**config.mk**
```make
export PLATFORM = asap7
export DESIGN_NAME = rob_commit_flat
export DESIGN_NICKNAME = d
export VERILOG_FILES = /design/src/rtl/rob_commit_if.sv /design/src/rtl/rob_commit.sv /design/src/flat_wrapper.sv
export SDC_FILE = /design/constraint.sdc
export NUM_CORES = 2
export LEC_CHECK = 0
export ABC_AREA = 1
export BUFFER_PORTS_ARGS = -buffer_cell BUFx2_ASAP7_75t_R
export CORE_ASPECT_RATIO = 1.5
export CORE_MARGIN = 1.5
export CORE_UTILIZATION = 30
export CORNER = BC
export DETAILED_ROUTE_END_ITERATION = 6
export GPL_TIMING_DRIVEN = 0
export SYNTH_ARGS = -nofsm -noshare
export SYNTH_HDL_FRONTEND = slang
export SYNTH_SLANG_ARGS = --single-unit
```
**constraint.sdc**
```tcl
# times in ps, capacitances in fF
create_clock -name clk -period 998 [get_ports clk]
set_clock_uncertainty 15 [all_clocks]
set_input_delay 149.7 -clock clk [delete_from_list [all_inputs] [get_ports clk]]
set_output_delay 149.7 -clock clk [all_outputs]
set_load 0.5 [all_outputs]
```
**src/rtl/rob_commit_if.sv**
```systemverilog
// Dispatcher/CDB/regfile-facing signal bundle of the reorder buffer.
// The slave modport is the ROB side; the master modport is the environment side.
interface rob_commit_if #(
    parameter int ID_WIDTH = 4
);
    logic                alloc_en;
    logic [5:0]          alloc_rd;
    logic                alloc_is_branch;
    logic                alloc_is_store;
    logic [ID_WIDTH-1:0] alloc_id;
    logic                full;

    logic                cdb0_en;
    logic [ID_WIDTH-1:0] cdb0_id;
    logic [31:0]         cdb0_val;
    logic                cdb0_mispred;
    logic [31:0]         cdb0_pc;
    logic                cdb1_en;
    logic [ID_WIDTH-1:0] cdb1_id;
    logic [31:0]         cdb1_val;

    logic [ID_WIDTH-1:0] qry_j_id;
    logic [ID_WIDTH-1:0] qry_k_id;
    logic                qry_j_ready;
    logic                qry_k_ready;
    logic [31:0]         qry_j_val;
    logic [31:0]         qry_k_val;

    logic                enable_to_reg;
    logic [5:0]          rd_to_reg;
    logic [ID_WIDTH-1:0] q_to_reg;
    logic [31:0]         v_to_reg;
    logic                store_commit;
    logic [ID_WIDTH-1:0] store_commit_id;
    logic                mispredict;
    logic [31:0]         pc_to_fetch;

    modport slave (
        input  alloc_en, alloc_rd, alloc_is_branch, alloc_is_store,
        output alloc_id, full,
        input  cdb0_en, cdb0_id, cdb0_val, cdb0_mispred, cdb0_pc,
        input  cdb1_en, cdb1_id, cdb1_val,
        input  qry_j_id, qry_k_id,
        output qry_j_ready, qry_k_ready, qry_j_val, qry_k_val,
        output enable_to_reg, rd_to_reg, q_to_reg, v_to_reg,
        output store_commit, store_commit_id, mispredict, pc_to_fetch
    );

    modport master (
        output alloc_en, alloc_rd, alloc_is_branch, alloc_is_store,
        input  alloc_id, full,
        output cdb0_en, cdb0_id, cdb0_val, cdb0_mispred, cdb0_pc,
        output cdb1_en, cdb1_id, cdb1_val,
        output qry_j_id, qry_k_id,
        input  qry_j_ready, qry_k_ready, qry_j_val, qry_k_val,
        input  enable_to_reg, rd_to_reg, q_to_reg, v_to_reg,
        input  store_commit, store_commit_id, mispredict, pc_to_fetch
    );
endinterface

```
**src/rtl/rob_commit.sv**
```systemverilog
// In-order reorder buffer: allocates for dispatch, captures two CDBs, retires the
// head into the regfile / store path, and raises a one-cycle flush on mispredict.
module rob_commit #(
    parameter int ROB_SIZE = 16,
    parameter int ID_WIDTH = 4,
    parameter int REG_NONE = 32
) (
    input logic clk,
    input logic rst,
    input logic rdy,
    rob_commit_if.slave bus
);
    localparam int CW = ID_WIDTH + 1;
    localparam logic [CW-1:0]       CAP     = CW'(ROB_SIZE);
    localparam logic [ID_WIDTH-1:0] ID_ONE  = ID_WIDTH'(1);
    localparam logic [5:0]          RD_NONE = 6'(REG_NONE);

    logic [ROB_SIZE-1:0] busy;
    logic [ROB_SIZE-1:0] ready;
    logic [ROB_SIZE-1:0] is_branch;
    logic [ROB_SIZE-1:0] is_store;
    logic [ROB_SIZE-1:0] mispred;
    logic [5:0]          rd_q    [ROB_SIZE];
    logic [31:0]         value_q [ROB_SIZE];
    logic [31:0]         pc_q    [ROB_SIZE];

    logic [ID_WIDTH-1:0] head;
    logic [ID_WIDTH-1:0] tail;
    logic [CW-1:0]       count;

    logic                enable_r;
    logic [5:0]          rd_r;
    logic [ID_WIDTH-1:0] q_r;
    logic [31:0]         v_r;
    logic                store_r;
    logic [ID_WIDTH-1:0] store_id_r;
    logic                mispredict_r;
    logic [31:0]         pc_r;

    logic full;
    logic live;
    logic do_alloc;
    logic do_commit;
    logic do_flush;
    logic wb0;
    logic wb1;
    logic head_writes_reg;

    assign full      = (count == CAP);
    assign live      = rdy && !mispredict_r;
    assign do_alloc  = live && bus.alloc_en && !full;
    assign do_commit = live && (count != '0) && ready[head];
    assign do_flush  = do_commit && is_branch[head] && mispred[head];
    assign wb0       = live && bus.cdb0_en && busy[bus.cdb0_id];
    assign wb1       = live && bus.cdb1_en && busy[bus.cdb1_id];
    assign head_writes_reg = !is_store[head] && (rd_q[head] != '0) && (rd_q[head] != RD_NONE);

    // Control state and registered commit outputs; a flush overrides any
    // allocation or writeback landing on the same edge.
    always_ff @(posedge clk or negedge rst) begin
        if (!rst) begin
            busy         <= '0;
            ready        <= '0;
            head         <= '0;
            tail         <= '0;
            count        <= '0;
            enable_r     <= 1'b0;
            rd_r         <= '0;
            q_r          <= '0;
            v_r          <= '0;
            store_r      <= 1'b0;
            store_id_r   <= '0;
            mispredict_r <= 1'b0;
            pc_r         <= '0;
        end else if (rdy) begin
            enable_r     <= do_commit && head_writes_reg;
            store_r      <= do_commit && is_store[head];
            mispredict_r <= do_flush;
            if (do_commit && head_writes_reg) begin
                rd_r <= rd_q[head];
                q_r  <= head;
                v_r  <= value_q[head];
            end
            if (do_commit && is_store[head]) begin
                store_id_r <= head;
            end
            if (do_flush) begin
                pc_r  <= pc_q[head];
                busy  <= '0;
                ready <= '0;
                head  <= '0;
                tail  <= '0;
                count <= '0;
            end else begin
                if (do_commit) begin
                    busy[head]  <= 1'b0;
                    ready[head] <= 1'b0;
                    head        <= head + ID_ONE;
                end
                if (do_alloc) begin
                    busy[tail]  <= 1'b1;
                    ready[tail] <= 1'b0;
                    tail        <= tail + ID_ONE;
                end
                if (wb1) ready[bus.cdb1_id] <= 1'b1;
                if (wb0) ready[bus.cdb0_id] <= 1'b1;
                count <= count + CW'(do_alloc) - CW'(do_commit);
            end
        end
    end

    // Payload storage; CDB0 is written last so it wins a same-tag collision.
    always_ff @(posedge clk) begin
        if (do_alloc) begin
            rd_q[tail]      <= bus.alloc_rd;
            is_branch[tail] <= bus.alloc_is_branch;
            is_store[tail]  <= bus.alloc_is_store;
            mispred[tail]   <= 1'b0;
        end
        if (wb1) begin
            value_q[bus.cdb1_id] <= bus.cdb1_val;
            mispred[bus.cdb1_id] <= 1'b0;
        end
        if (wb0) begin
            value_q[bus.cdb0_id] <= bus.cdb0_val;
            mispred[bus.cdb0_id] <= bus.cdb0_mispred;
            pc_q[bus.cdb0_id]    <= bus.cdb0_pc;
        end
    end

    always_comb begin
        bus.qry_j_ready = 1'b0;
        bus.qry_j_val   = '0;
        if (!mispredict_r) begin
            if (bus.cdb0_en && bus.cdb0_id == bus.qry_j_id) begin
                bus.qry_j_ready = 1'b1;
                bus.qry_j_val   = bus.cdb0_val;
            end else if (bus.cdb1_en && bus.cdb1_id == bus.qry_j_id) begin
                bus.qry_j_ready = 1'b1;
                bus.qry_j_val   = bus.cdb1_val;
            end else if (busy[bus.qry_j_id] && ready[bus.qry_j_id]) begin
                bus.qry_j_ready = 1'b1;
                bus.qry_j_val   = value_q[bus.qry_j_id];
            end
        end
    end

    always_comb begin
        bus.qry_k_ready = 1'b0;
        bus.qry_k_val   = '0;
        if (!mispredict_r) begin
            if (bus.cdb0_en && bus.cdb0_id == bus.qry_k_id) begin
                bus.qry_k_ready = 1'b1;
                bus.qry_k_val   = bus.cdb0_val;
            end else if (bus.cdb1_en && bus.cdb1_id == bus.qry_k_id) begin
                bus.qry_k_ready = 1'b1;
                bus.qry_k_val   = bus.cdb1_val;
            end else if (busy[bus.qry_k_id] && ready[bus.qry_k_id]) begin
                bus.qry_k_ready = 1'b1;
                bus.qry_k_val   = value_q[bus.qry_k_id];
            end
        end
    end

    assign bus.alloc_id        = tail;
    assign bus.full            = full;
    assign bus.enable_to_reg   = enable_r;
    assign bus.rd_to_reg       = rd_r;
    assign bus.q_to_reg        = q_r;
    assign bus.v_to_reg        = v_r;
    assign bus.store_commit    = store_r;
    assign bus.store_commit_id = store_id_r;
    assign bus.mispredict      = mispredict_r;
    assign bus.pc_to_fetch     = pc_r;
endmodule

```
**src/flat_wrapper.sv**
```systemverilog
// flat-port wrapper written by rule: the top's interface ports become plain ports
module rob_commit_flat 
#(
    parameter int ROB_SIZE = 16,
    parameter int ID_WIDTH = 4,
    parameter int REG_NONE = 32
)
  (clk, rst, rdy, bus_alloc_en, bus_alloc_rd, bus_alloc_is_branch, bus_alloc_is_store, bus_alloc_id, bus_full, bus_cdb0_en, bus_cdb0_id, bus_cdb0_val, bus_cdb0_mispred, bus_cdb0_pc, bus_cdb1_en, bus_cdb1_id, bus_cdb1_val, bus_qry_j_id, bus_qry_k_id, bus_qry_j_ready, bus_qry_k_ready, bus_qry_j_val, bus_qry_k_val, bus_enable_to_reg, bus_rd_to_reg, bus_q_to_reg, bus_v_to_reg, bus_store_commit, bus_store_commit_id, bus_mispredict, bus_pc_to_fetch);
  rob_commit_if #(.ID_WIDTH(ID_WIDTH)) bus_i ();
  input logic clk;
  input logic rst;
  input logic rdy;
  input wire logic [$bits(bus_i.alloc_en)-1:0] bus_alloc_en;
  input wire logic [$bits(bus_i.alloc_rd)-1:0] bus_alloc_rd;
  input wire logic [$bits(bus_i.alloc_is_branch)-1:0] bus_alloc_is_branch;
  input wire logic [$bits(bus_i.alloc_is_store)-1:0] bus_alloc_is_store;
  output wire logic [$bits(bus_i.alloc_id)-1:0] bus_alloc_id;
  output wire logic [$bits(bus_i.full)-1:0] bus_full;
  input wire logic [$bits(bus_i.cdb0_en)-1:0] bus_cdb0_en;
  input wire logic [$bits(bus_i.cdb0_id)-1:0] bus_cdb0_id;
  input wire logic [$bits(bus_i.cdb0_val)-1:0] bus_cdb0_val;
  input wire logic [$bits(bus_i.cdb0_mispred)-1:0] bus_cdb0_mispred;
  input wire logic [$bits(bus_i.cdb0_pc)-1:0] bus_cdb0_pc;
  input wire logic [$bits(bus_i.cdb1_en)-1:0] bus_cdb1_en;
  input wire logic [$bits(bus_i.cdb1_id)-1:0] bus_cdb1_id;
  input wire logic [$bits(bus_i.cdb1_val)-1:0] bus_cdb1_val;
  input wire logic [$bits(bus_i.qry_j_id)-1:0] bus_qry_j_id;
  input wire logic [$bits(bus_i.qry_k_id)-1:0] bus_qry_k_id;
  output wire logic [$bits(bus_i.qry_j_ready)-1:0] bus_qry_j_ready;
  output wire logic [$bits(bus_i.qry_k_ready)-1:0] bus_qry_k_ready;
  output wire logic [$bits(bus_i.qry_j_val)-1:0] bus_qry_j_val;
  output wire logic [$bits(bus_i.qry_k_val)-1:0] bus_qry_k_val;
  output wire logic [$bits(bus_i.enable_to_reg)-1:0] bus_enable_to_reg;
  output wire logic [$bits(bus_i.rd_to_reg)-1:0] bus_rd_to_reg;
  output wire logic [$bits(bus_i.q_to_reg)-1:0] bus_q_to_reg;
  output wire logic [$bits(bus_i.v_to_reg)-1:0] bus_v_to_reg;
  output wire logic [$bits(bus_i.store_commit)-1:0] bus_store_commit;
  output wire logic [$bits(bus_i.store_commit_id)-1:0] bus_store_commit_id;
  output wire logic [$bits(bus_i.mispredict)-1:0] bus_mispredict;
  output wire logic [$bits(bus_i.pc_to_fetch)-1:0] bus_pc_to_fetch;
  assign bus_i.alloc_en = bus_alloc_en;
  assign bus_i.alloc_rd = bus_alloc_rd;
  assign bus_i.alloc_is_branch = bus_alloc_is_branch;
  assign bus_i.alloc_is_store = bus_alloc_is_store;
  assign bus_alloc_id = bus_i.alloc_id;
  assign bus_full = bus_i.full;
  assign bus_i.cdb0_en = bus_cdb0_en;
  assign bus_i.cdb0_id = bus_cdb0_id;
  assign bus_i.cdb0_val = bus_cdb0_val;
  assign bus_i.cdb0_mispred = bus_cdb0_mispred;
  assign bus_i.cdb0_pc = bus_cdb0_pc;
  assign bus_i.cdb1_en = bus_cdb1_en;
  assign bus_i.cdb1_id = bus_cdb1_id;
  assign bus_i.cdb1_val = bus_cdb1_val;
  assign bus_i.qry_j_id = bus_qry_j_id;
  assign bus_i.qry_k_id = bus_qry_k_id;
  assign bus_qry_j_ready = bus_i.qry_j_ready;
  assign bus_qry_k_ready = bus_i.qry_k_ready;
  assign bus_qry_j_val = bus_i.qry_j_val;
  assign bus_qry_k_val = bus_i.qry_k_val;
  assign bus_enable_to_reg = bus_i.enable_to_reg;
  assign bus_rd_to_reg = bus_i.rd_to_reg;
  assign bus_q_to_reg = bus_i.q_to_reg;
  assign bus_v_to_reg = bus_i.v_to_reg;
  assign bus_store_commit = bus_i.store_commit;
  assign bus_store_commit_id = bus_i.store_commit_id;
  assign bus_mispredict = bus_i.mispredict;
  assign bus_pc_to_fetch = bus_i.pc_to_fetch;
  rob_commit #(.ROB_SIZE(ROB_SIZE), .ID_WIDTH(ID_WIDTH), .REG_NONE(REG_NONE)) u_core (.clk(clk), .rst(rst), .rdy(rdy), .bus(bus_i));
endmodule
```
-- Word level (Yosys, flattened, before mapping)
Memories as Yosys holds them, arrays and structs flattened. A register that Yosys moved wholly into a read port is not among the register bits.
Index checks and enable logic that the tools add are counted.
- register bits: 110
- memories: 3
- output and inout port bits: 152
- bits in writable memories: 1120
- logic and storage cells: 164
- bits of input ports: 127
- reduce and logical (&&, ||, !) cells: 39
- bitwise operators: 11
- equality and inequality tests: 6
- add/sub/neg operators: 4
- multiplexer cells: 77
- $lt $le $gt $ge: 10
- memories (name ; words ; bits a word ; read ports ; clocked after Yosys merged registers in ; wr ports ; line ; RTL):
    u_core.pc_q ; 16 ; 32 ; 1 ; 1 ; 1 ; rob_commit.sv:25 ; logic [31:0] pc_q [ROB_SIZE];
    u_core.value_q ; 16 ; 32 ; 3 ; 1 ; 2 ; rob_commit.sv:24 ; logic [31:0] value_q [ROB_SIZE];
    u_core.rd_q ; 16 ; 6 ; 1 ; 0 ; 1 ; rob_commit.sv:23 ; logic [5:0] rd_q [ROB_SIZE];
- operators by type and width (operator ; number):
    16-bit two-way mux ; 19
    32-bit two-way mux ; 8
    16-bit bitwise AND ; 5
    16-bit bitwise mux ; 3
    16-bit NOT ; 3
    16-bit OR ; 3
    1-bit binary-select mux with 4-bit select ; 10
    4-bit by 5-bit less-than comparator with 1-bit output (second input constant) ; 6
    1-bit two-way mux ; 28
    1-bit logical AND ; 25
    1-bit demux with 4-bit select ; 4
    4-bit equality test ; 4
    4-bit by 1-bit >= comparator with 1-bit output (second input constant) ; 4
    4-bit two-way mux ; 4
    2-bit AND reduction ; 5
    4-bit by 1-bit adder with 4-bit output (second input constant) ; 2
    6-bit != test (second input constant) ; 1
    6-bit nonzero test ; 1
    5-bit by 1-bit adder with 5-bit output ; 1
    5-bit equality test (second input constant) ; 1
    1-bit zero test ; 5
    5-bit two-way mux ; 1
    5-bit nonzero test ; 1
    5-bit by 1-bit subtractor with 5-bit output ; 1
    2-bit nonzero test ; 2

-- Logic depth before layout (Yosys ltp)
- word-level depth: 20
- gate-level depth with buffers: 17
- mapped depth without buffers: 15

-- Worst setup path after synthesis
No wires, ideal clock.
- kind: input to output
- start point: input bus_qry_k_id[3]
- end point: output bus_qry_k_val[10]
- stages on the path: 9
- data required time: 833.3 ps
- path slack: 514.2 ps
- data arrival time: 319.1 ps
- path buffers: 3
- cell sequence: BUFx2 -> XNOR2x2 -> AND4x1 -> AND2x2 -> BUFx2 -> INVx1 -> BUFx2 -> OA21x2 -> AOI21x1
- word-level cells in the longest chain between the ends: 7
- elaborated cells between the ends (all ways): 14
- classes of those cells: eq/ne (2); mux (8); reduce/logical (3); memory (1)
- ends and longest elaborated chain (item ; line ; RTL):
    start: declaration ; flat_wrapper.sv:28 ; input wire logic [$bits(bus_i.qry_k_id)-1:0] bus_qry_k_id;
    1-bit binary-select mux with 4-bit select ; rob_commit.sv:158 ; end else if (busy[bus.qry_k_id] && ready[bus.qry_k_id]) begin
    1-bit two-way mux (implied by the code) ; rob_commit.sv:158 ;
    1-bit logical AND ; rob_commit.sv:158 ;
    32-bit two-way mux ; rob_commit.sv:158 ;
    32-bit two-way mux ; rob_commit.sv:155 ; end else if (bus.cdb1_en && bus.cdb1_id == bus.qry_k_id) begin
    32-bit two-way mux (*) ; rob_commit.sv:152 ; if (bus.cdb0_en && bus.cdb0_id == bus.qry_k_id) begin
    32-bit two-way mux (*) ; rob_commit.sv:151 ; if (!mispredict_r) begin
    end: declaration ; flat_wrapper.sv:32 ; output wire logic [$bits(bus_i.qry_k_val)-1:0] bus_qry_k_val;
Every way passes the cells marked *; elsewhere a longest branch is shown, timed or not. The select of a mux whose other input is x is not followed.

-- Worst setup path after layout
- start point: input bus_qry_j_id[0]
- end point: output bus_qry_j_val[13]
- word-level cells in the longest chain between the ends: 7
- elaborated cells between the ends (all ways): 14
- classes of those cells: eq/ne (2); mux (8); reduce/logical (3); memory (1)
- ends and longest elaborated chain (item ; line ; RTL):
    start: declaration ; flat_wrapper.sv:27 ; input wire logic [$bits(bus_i.qry_j_id)-1:0] bus_qry_j_id;
    1-bit binary-select mux with 4-bit select ; rob_commit.sv:141 ; end else if (busy[bus.qry_j_id] && ready[bus.qry_j_id]) begin
    1-bit two-way mux (implied by the code) ; rob_commit.sv:141 ;
    1-bit logical AND ; rob_commit.sv:141 ;
    32-bit two-way mux ; rob_commit.sv:141 ;
    32-bit two-way mux ; rob_commit.sv:138 ; end else if (bus.cdb1_en && bus.cdb1_id == bus.qry_j_id) begin
    32-bit two-way mux (*) ; rob_commit.sv:135 ; if (bus.cdb0_en && bus.cdb0_id == bus.qry_j_id) begin
    32-bit two-way mux (*) ; rob_commit.sv:134 ; if (!mispredict_r) begin
    end: declaration ; flat_wrapper.sv:31 ; output wire logic [$bits(bus_i.qry_j_val)-1:0] bus_qry_j_val;
Marked as above.

==> impl_results.html <==
<table>
<tr><th>Metric</th><th>Value</th></tr>
<tr><th colspan="2">Status</th></tr>
<tr><td>Outcome</td><td>finished, final reports clean</td></tr>
<tr><th colspan="2">Worst hold path</th></tr>
<tr><td>Min-delay src</td><td>u_core.bus.pc_to_fetch[17]$_DFFE_PN0P_</td></tr>
<tr><td>Type of the worst min-delay path</td><td>register to register</td></tr>
<tr><th colspan="2">Placement</th></tr>
<tr><td>Dpl cells</td><td>around 11000</td></tr>
<tr><td>Final GP Congestion</td><td>0.723</td></tr>
<tr><td>Count of buffers from port buffering</td><td>203</td></tr>
<tr><td>Detail Placement HPWL</td><td>42.5 mm</td></tr>
<tr><th colspan="2">Global route</th></tr>
<tr><td>Largest net degree at the start of global routing</td><td>50</td></tr>
<tr><td>Via count of the first global-routing pass</td><td>87300</td></tr>
<tr><td>M2 Track Usage GR</td><td>0.245</td></tr>
<tr><td>Gr usage total</td><td>0.134</td></tr>
<tr><td>Wire length of the first global-routing pass</td><td>roughly 70 mm</td></tr>
<tr><td>M3 demand-to-capacity share in global routing</td><td>0.289</td></tr>
<tr><td>Global-route M4 utilization</td><td>0.0481</td></tr>
<tr><td>Layer carrying the most global-route usage</td><td>M3</td></tr>
<tr><td>Congestion Overflow GR</td><td>0</td></tr>
<tr><th colspan="2">Power</th></tr>
<tr><td>Sequential group share of total power</td><td>0.355</td></tr>
<tr><td>Fraction of power spent switching nets</td><td>0.386</td></tr>
<tr><td>Combinational power share</td><td>0.436</td></tr>
<tr><td>Internal power component</td><td>between 5 and 6 mW</td></tr>
<tr><td>VDD IR-drop max</td><td>roughly 3.3 mV</td></tr>
<tr><td>Pwr Density</td><td>~6700 nW/um2</td></tr>
<tr><td>Power, Total</td><td>9.01 mW</td></tr>
<tr><td>Leakage</td><td>around 840 nW</td></tr>
<tr><td>Portion of total power attributed to the clock network</td><td>0.209</td></tr>
<tr><td>P_sw</td><td>~3.5 mW</td></tr>
<tr><th colspan="2">Final layout</th></tr>
<tr><td>Regs by FF count</td><td>u_core.pc_q: 512 flops, u_core.value_q: 512 flops, u_core.rd_q: 96 flops</td></tr>
<tr><td>Commonest non-fill, non-tap cell in the layout</td><td>OA21x2</td></tr>
<tr><td>Most frequent cells in the layout</td><td>OA21x2 (1499), NOR2x1 (1304), DFFHQNx1 (1168)</td></tr>
<tr><td>Antenna Diode Count</td><td>0</td></tr>
<tr><td>Final cell count without fillers</td><td>11600</td></tr>
<tr><td>Area delta synth-&gt;final</td><td>6.83%</td></tr>
<tr><td>Filler Cells Inserted</td><td>slightly below 20000</td></tr>
<tr><td>Proportion of layout cells with a drive suffix above 1</td><td>0.270</td></tr>
<tr><td>NumNets Final</td><td>approximately 11000</td></tr>
<tr><th colspan="2">Die</th></tr>
<tr><td>Count of pins on the block boundary</td><td>279</td></tr>
<tr><td>DIE WIDTH</td><td>55.8 um</td></tr>
<tr><td>Die Outline Area</td><td>4590 um2</td></tr>
<tr><td>Number of cell rows</td><td>between 200 and 300</td></tr>
<tr><td>Initial Utilization</td><td>0.301</td></tr>
<tr><td>Placeable core area</td><td>approximately 4200 um2</td></tr>
<tr><td>Die boundary height</td><td>82.2 um</td></tr>
<tr><th colspan="2">CTS</th></tr>
<tr><td>Post-CTS repair timing setup buffer count</td><td>0</td></tr>
<tr><td>Worst-case clock buffer depth</td><td>3</td></tr>
<tr><td>Post-CTS Hold Buffers</td><td>0</td></tr>
<tr><td>Post_cts resized</td><td>0</td></tr>
<tr><td>TritonCTS clock tree</td><td>done</td></tr>
<tr><td>Total number of H-tree levels</td><td>3</td></tr>
<tr><td>Clock edge transition at the registers on the reported setup and hold paths</td><td>14 ps</td></tr>
<tr><td>Number of clock sinks</td><td>1294</td></tr>
<tr><td>CTS root buf</td><td>BUFx16f</td></tr>
<tr><td>Clock buffers created by TritonCTS</td><td>69</td></tr>
<tr><td>Worst-Skew Late Latency</td><td>~97 ps</td></tr>
<tr><th colspan="2">Logic synthesis</th></tr>
<tr><td>Yosys warns</td><td>1</td></tr>
<tr><td>Avg Inst Size Synth</td><td>~0.12 um2</td></tr>
<tr><td>Post-synth top area share</td><td>0.271</td></tr>
<tr><td>Sequential element share of the synthesized area</td><td>0.309</td></tr>
<tr><td>Number of instances in the synthesized netlist</td><td>about 10000</td></tr>
<tr><td>Number of distinct standard cells referenced by the synthesized netlist</td><td>31</td></tr>
<tr><td>Largest cells by area after synthesis</td><td>DFFHQNx1 (27%), OA21x2 (12%), NOR2x1 (9.1%), NAND3x1 (7.2%), OAI21x1 (6.6%)</td></tr>
<tr><td>Yosys top cell by area</td><td>DFFHQNx1</td></tr>
<tr><td>Summed instance area of the synthesized netlist</td><td>around 1300 um2</td></tr>
<tr><td>Flop and latch count out of synthesis</td><td>1294</td></tr>
<tr><th colspan="2">Critical path</th></tr>
<tr><td>Launching element type of the critical path</td><td>input port</td></tr>
<tr><td>Start point of the critical path</td><td>bus_qry_j_id[0]</td></tr>
<tr><td>Largest incremental delay on the critical path</td><td>roughly 45 ps</td></tr>
<tr><td>Most common cell on crit path</td><td>BUFx2</td></tr>
<tr><td>Critical R2R Launch</td><td>u_core.head[2]$_DFFE_PN0P_</td></tr>
<tr><td>Critical path peak fanout</td><td>10</td></tr>
<tr><td>Critical-path cell with the highest stage delay</td><td>BUFx2</td></tr>
<tr><td>Setup Crit Path Kind</td><td>input port to output port</td></tr>
<tr><td>Critical path data arrival time</td><td>460 ps</td></tr>
<tr><td>Buffering stage count on the worst path with inverters included</td><td>6</td></tr>
<tr><td>Element type at the critical path end</td><td>output port</td></tr>
<tr><td>Cell family with most CP delay</td><td>buffers and inverters</td></tr>
<tr><td>Required time at the worst-slack endpoint</td><td>833 ps</td></tr>
<tr><td>Worst-path cell chain</td><td>BUFx2, INVx1, BUFx2, BUFx2, AO21x1, NAND3x1, AOI22x1, BUFx2, NAND2x1, AOI21x1, BUFx2</td></tr>
<tr><th colspan="2">Timing</th></tr>
<tr><td>Final Hold Fails</td><td>0</td></tr>
<tr><td>Transition time at the pin with the least slew margin</td><td>207 ps</td></tr>
<tr><td>Post-route fraction of the period consumed by the critical path</td><td>0.626</td></tr>
<tr><td>Hold_ws</td><td>23.4 ps</td></tr>
<tr><td>RSZ-0062 raised after global routing</td><td>false</td></tr>
<tr><td>Pins over their slew limit</td><td>0</td></tr>
<tr><td>Maximum clock frequency</td><td>between 1500 and 2000 MHz</td></tr>
<tr><td>Relative slew margins</td><td>0.354</td></tr>
<tr><td>Final min period</td><td>roughly 620 ps</td></tr>
<tr><td>Final setup fails</td><td>0</td></tr>
<tr><td>Setup total negative slack</td><td>0 ps</td></tr>
<tr><th colspan="2">Drt</th></tr>
<tr><td>TritonRoute pass-1 iters</td><td>5</td></tr>
<tr><td>Routed WL per cell</td><td>approximately 4.6 um</td></tr>
<tr><td>Residual DRC count</td><td>0</td></tr>
<tr><td>Detailed-route wire length</td><td>between 50 and 60 mm</td></tr>
<tr><td>Via count</td><td>between 100k and 150k</td></tr>
<tr><td>Remaining number of nets flagged by the antenna check after routing</td><td>0</td></tr>
<tr><td>Count of routing violations after the opening detailed-route iteration</td><td>between 1500 and 2000</td></tr>
<tr><td>Detail-routed via count per cell</td><td>9.04</td></tr>
<tr><th colspan="2">Run</th></tr>
<tr><td>Max capacitance violation total</td><td>0</td></tr>
</table>
## synth_stat cells
master	count
OA21x2	1499
NOR2x1	1304
DFFHQNx1	1168
INVx1	1103
BUFx2	923
AO21x1	874
OAI21x1	706
AOI21x1	597
NAND3x1	561
NAND2x1	432
AO22x1	338
OAI22x1	234
AOI22x1	152
DFFASRHQNx1	126
BUFx3	79
OR4x1	70
AND3x1	21
AND2x2	19
NOR3x1	15
NAND2x2	14
XOR2x2	13
XNOR2x2	10
AND4x1	5
INVx2	5
BUFx5	4
NOR2x2	4
BUFx6f	2
BUFx4	1
FAx1	1
OR2x2	1
TIEHIx1	1
## per-stage QoR
step                setup WS [ps]  cell area, um2   util
floorplan                     514            1260      -
global placement              389            1300  0.312
detailed placement            388            1300  0.312
CTS                           388            1340  0.321
global route                  376            1340  0.321
finish                        373            1340  0.321
## power by group through the flow
stage | Clock, mW | Combinational [mW] | Sequential (mW)
2_1_floorplan | 0 | 3.00 | 3.23
3_3_place_gp | 0 | 3.83 | 3.27
3_5_place_dp | 0 | 3.84 | 3.27
4_1_cts | 1.87 | 3.86 | 3.20
5_1_grt | 1.93 | 4.01 | 3.22
6_report | 1.88 | 3.93 | 3.20
## layer usage
layer	wire, um	share of wire
M2	16100	0.30
M3	27000	0.50
M4	6170	0.11
M5	4180	0.078
M6	94	0.0017
M7	233	0.0043
## worst reg2reg max path, stage by stage (launching register included)
cell         delay (ps)
DFFASRHQNx1          54
INVx1                30
NOR2x1               49
INVx1                60
AOI21x1              25
NOR2x1               13
NAND2x1              23
NOR3x1               23
AOI21x1              26
BUFx2                32
NAND2x1              84
NAND2x1              20
## final cells by class
type / count / area [um2] / area share
Buffer: 1009 / 75.1 / 0.0559
Clock buffer: 104 / 35.6 / 0.0265
Clock inverter: 20 / 3.56 / 0.00265
Inverter: 1108 / 48.5 / 0.0362
Multi-Input combinational cell: 6870 / 744 / 0.555
Sequential cell: 1294 / 388 / 0.289
Tap cell: 881 / 25.7 / 0.0191
Tie cell: 126 / 5.51 / 0.00411
Timing Repair Buffer: 205 / 15.5 / 0.0115
## cells by family (layout without fill, tap and decap cells)
logic type	Yosys count	in the layout	share of synthesized area
other	1	126	0.0000348
buffers and inverters	2117	2446	0.0984
and+or+nand+nor	2446	2446	0.205
AOI/OAI and AO/OA	4400	4400	0.384
xor gates and xnor gates	23	23	0.00294
DFF	1294	1294	0.309
adders and majority gates	1	1	0.000163
## path summary, 6_finish.rpt
kind	slack (ps)	endpoint	cells after the start
setup / recovery	373	bus_qry_j_val[13]	11
hold / removal	23	u_core.bus.pc_to_fetch[17]$_DFFE_PN0P_	1
setup reg to reg	523	u_core.bus.v_to_reg[4]$_DFFE_PN0P_	11
hold reg to reg	23	u_core.bus.pc_to_fetch[17]$_DFFE_PN0P_	1
max in group asynchronous	700	u_core.bus.v_to_reg[5]$_DFFE_PN0P_	3
min in group asynchronous	51	u_core.count[3]$_DFFE_PN0P_	1
(Power assumes the default switching activity.)
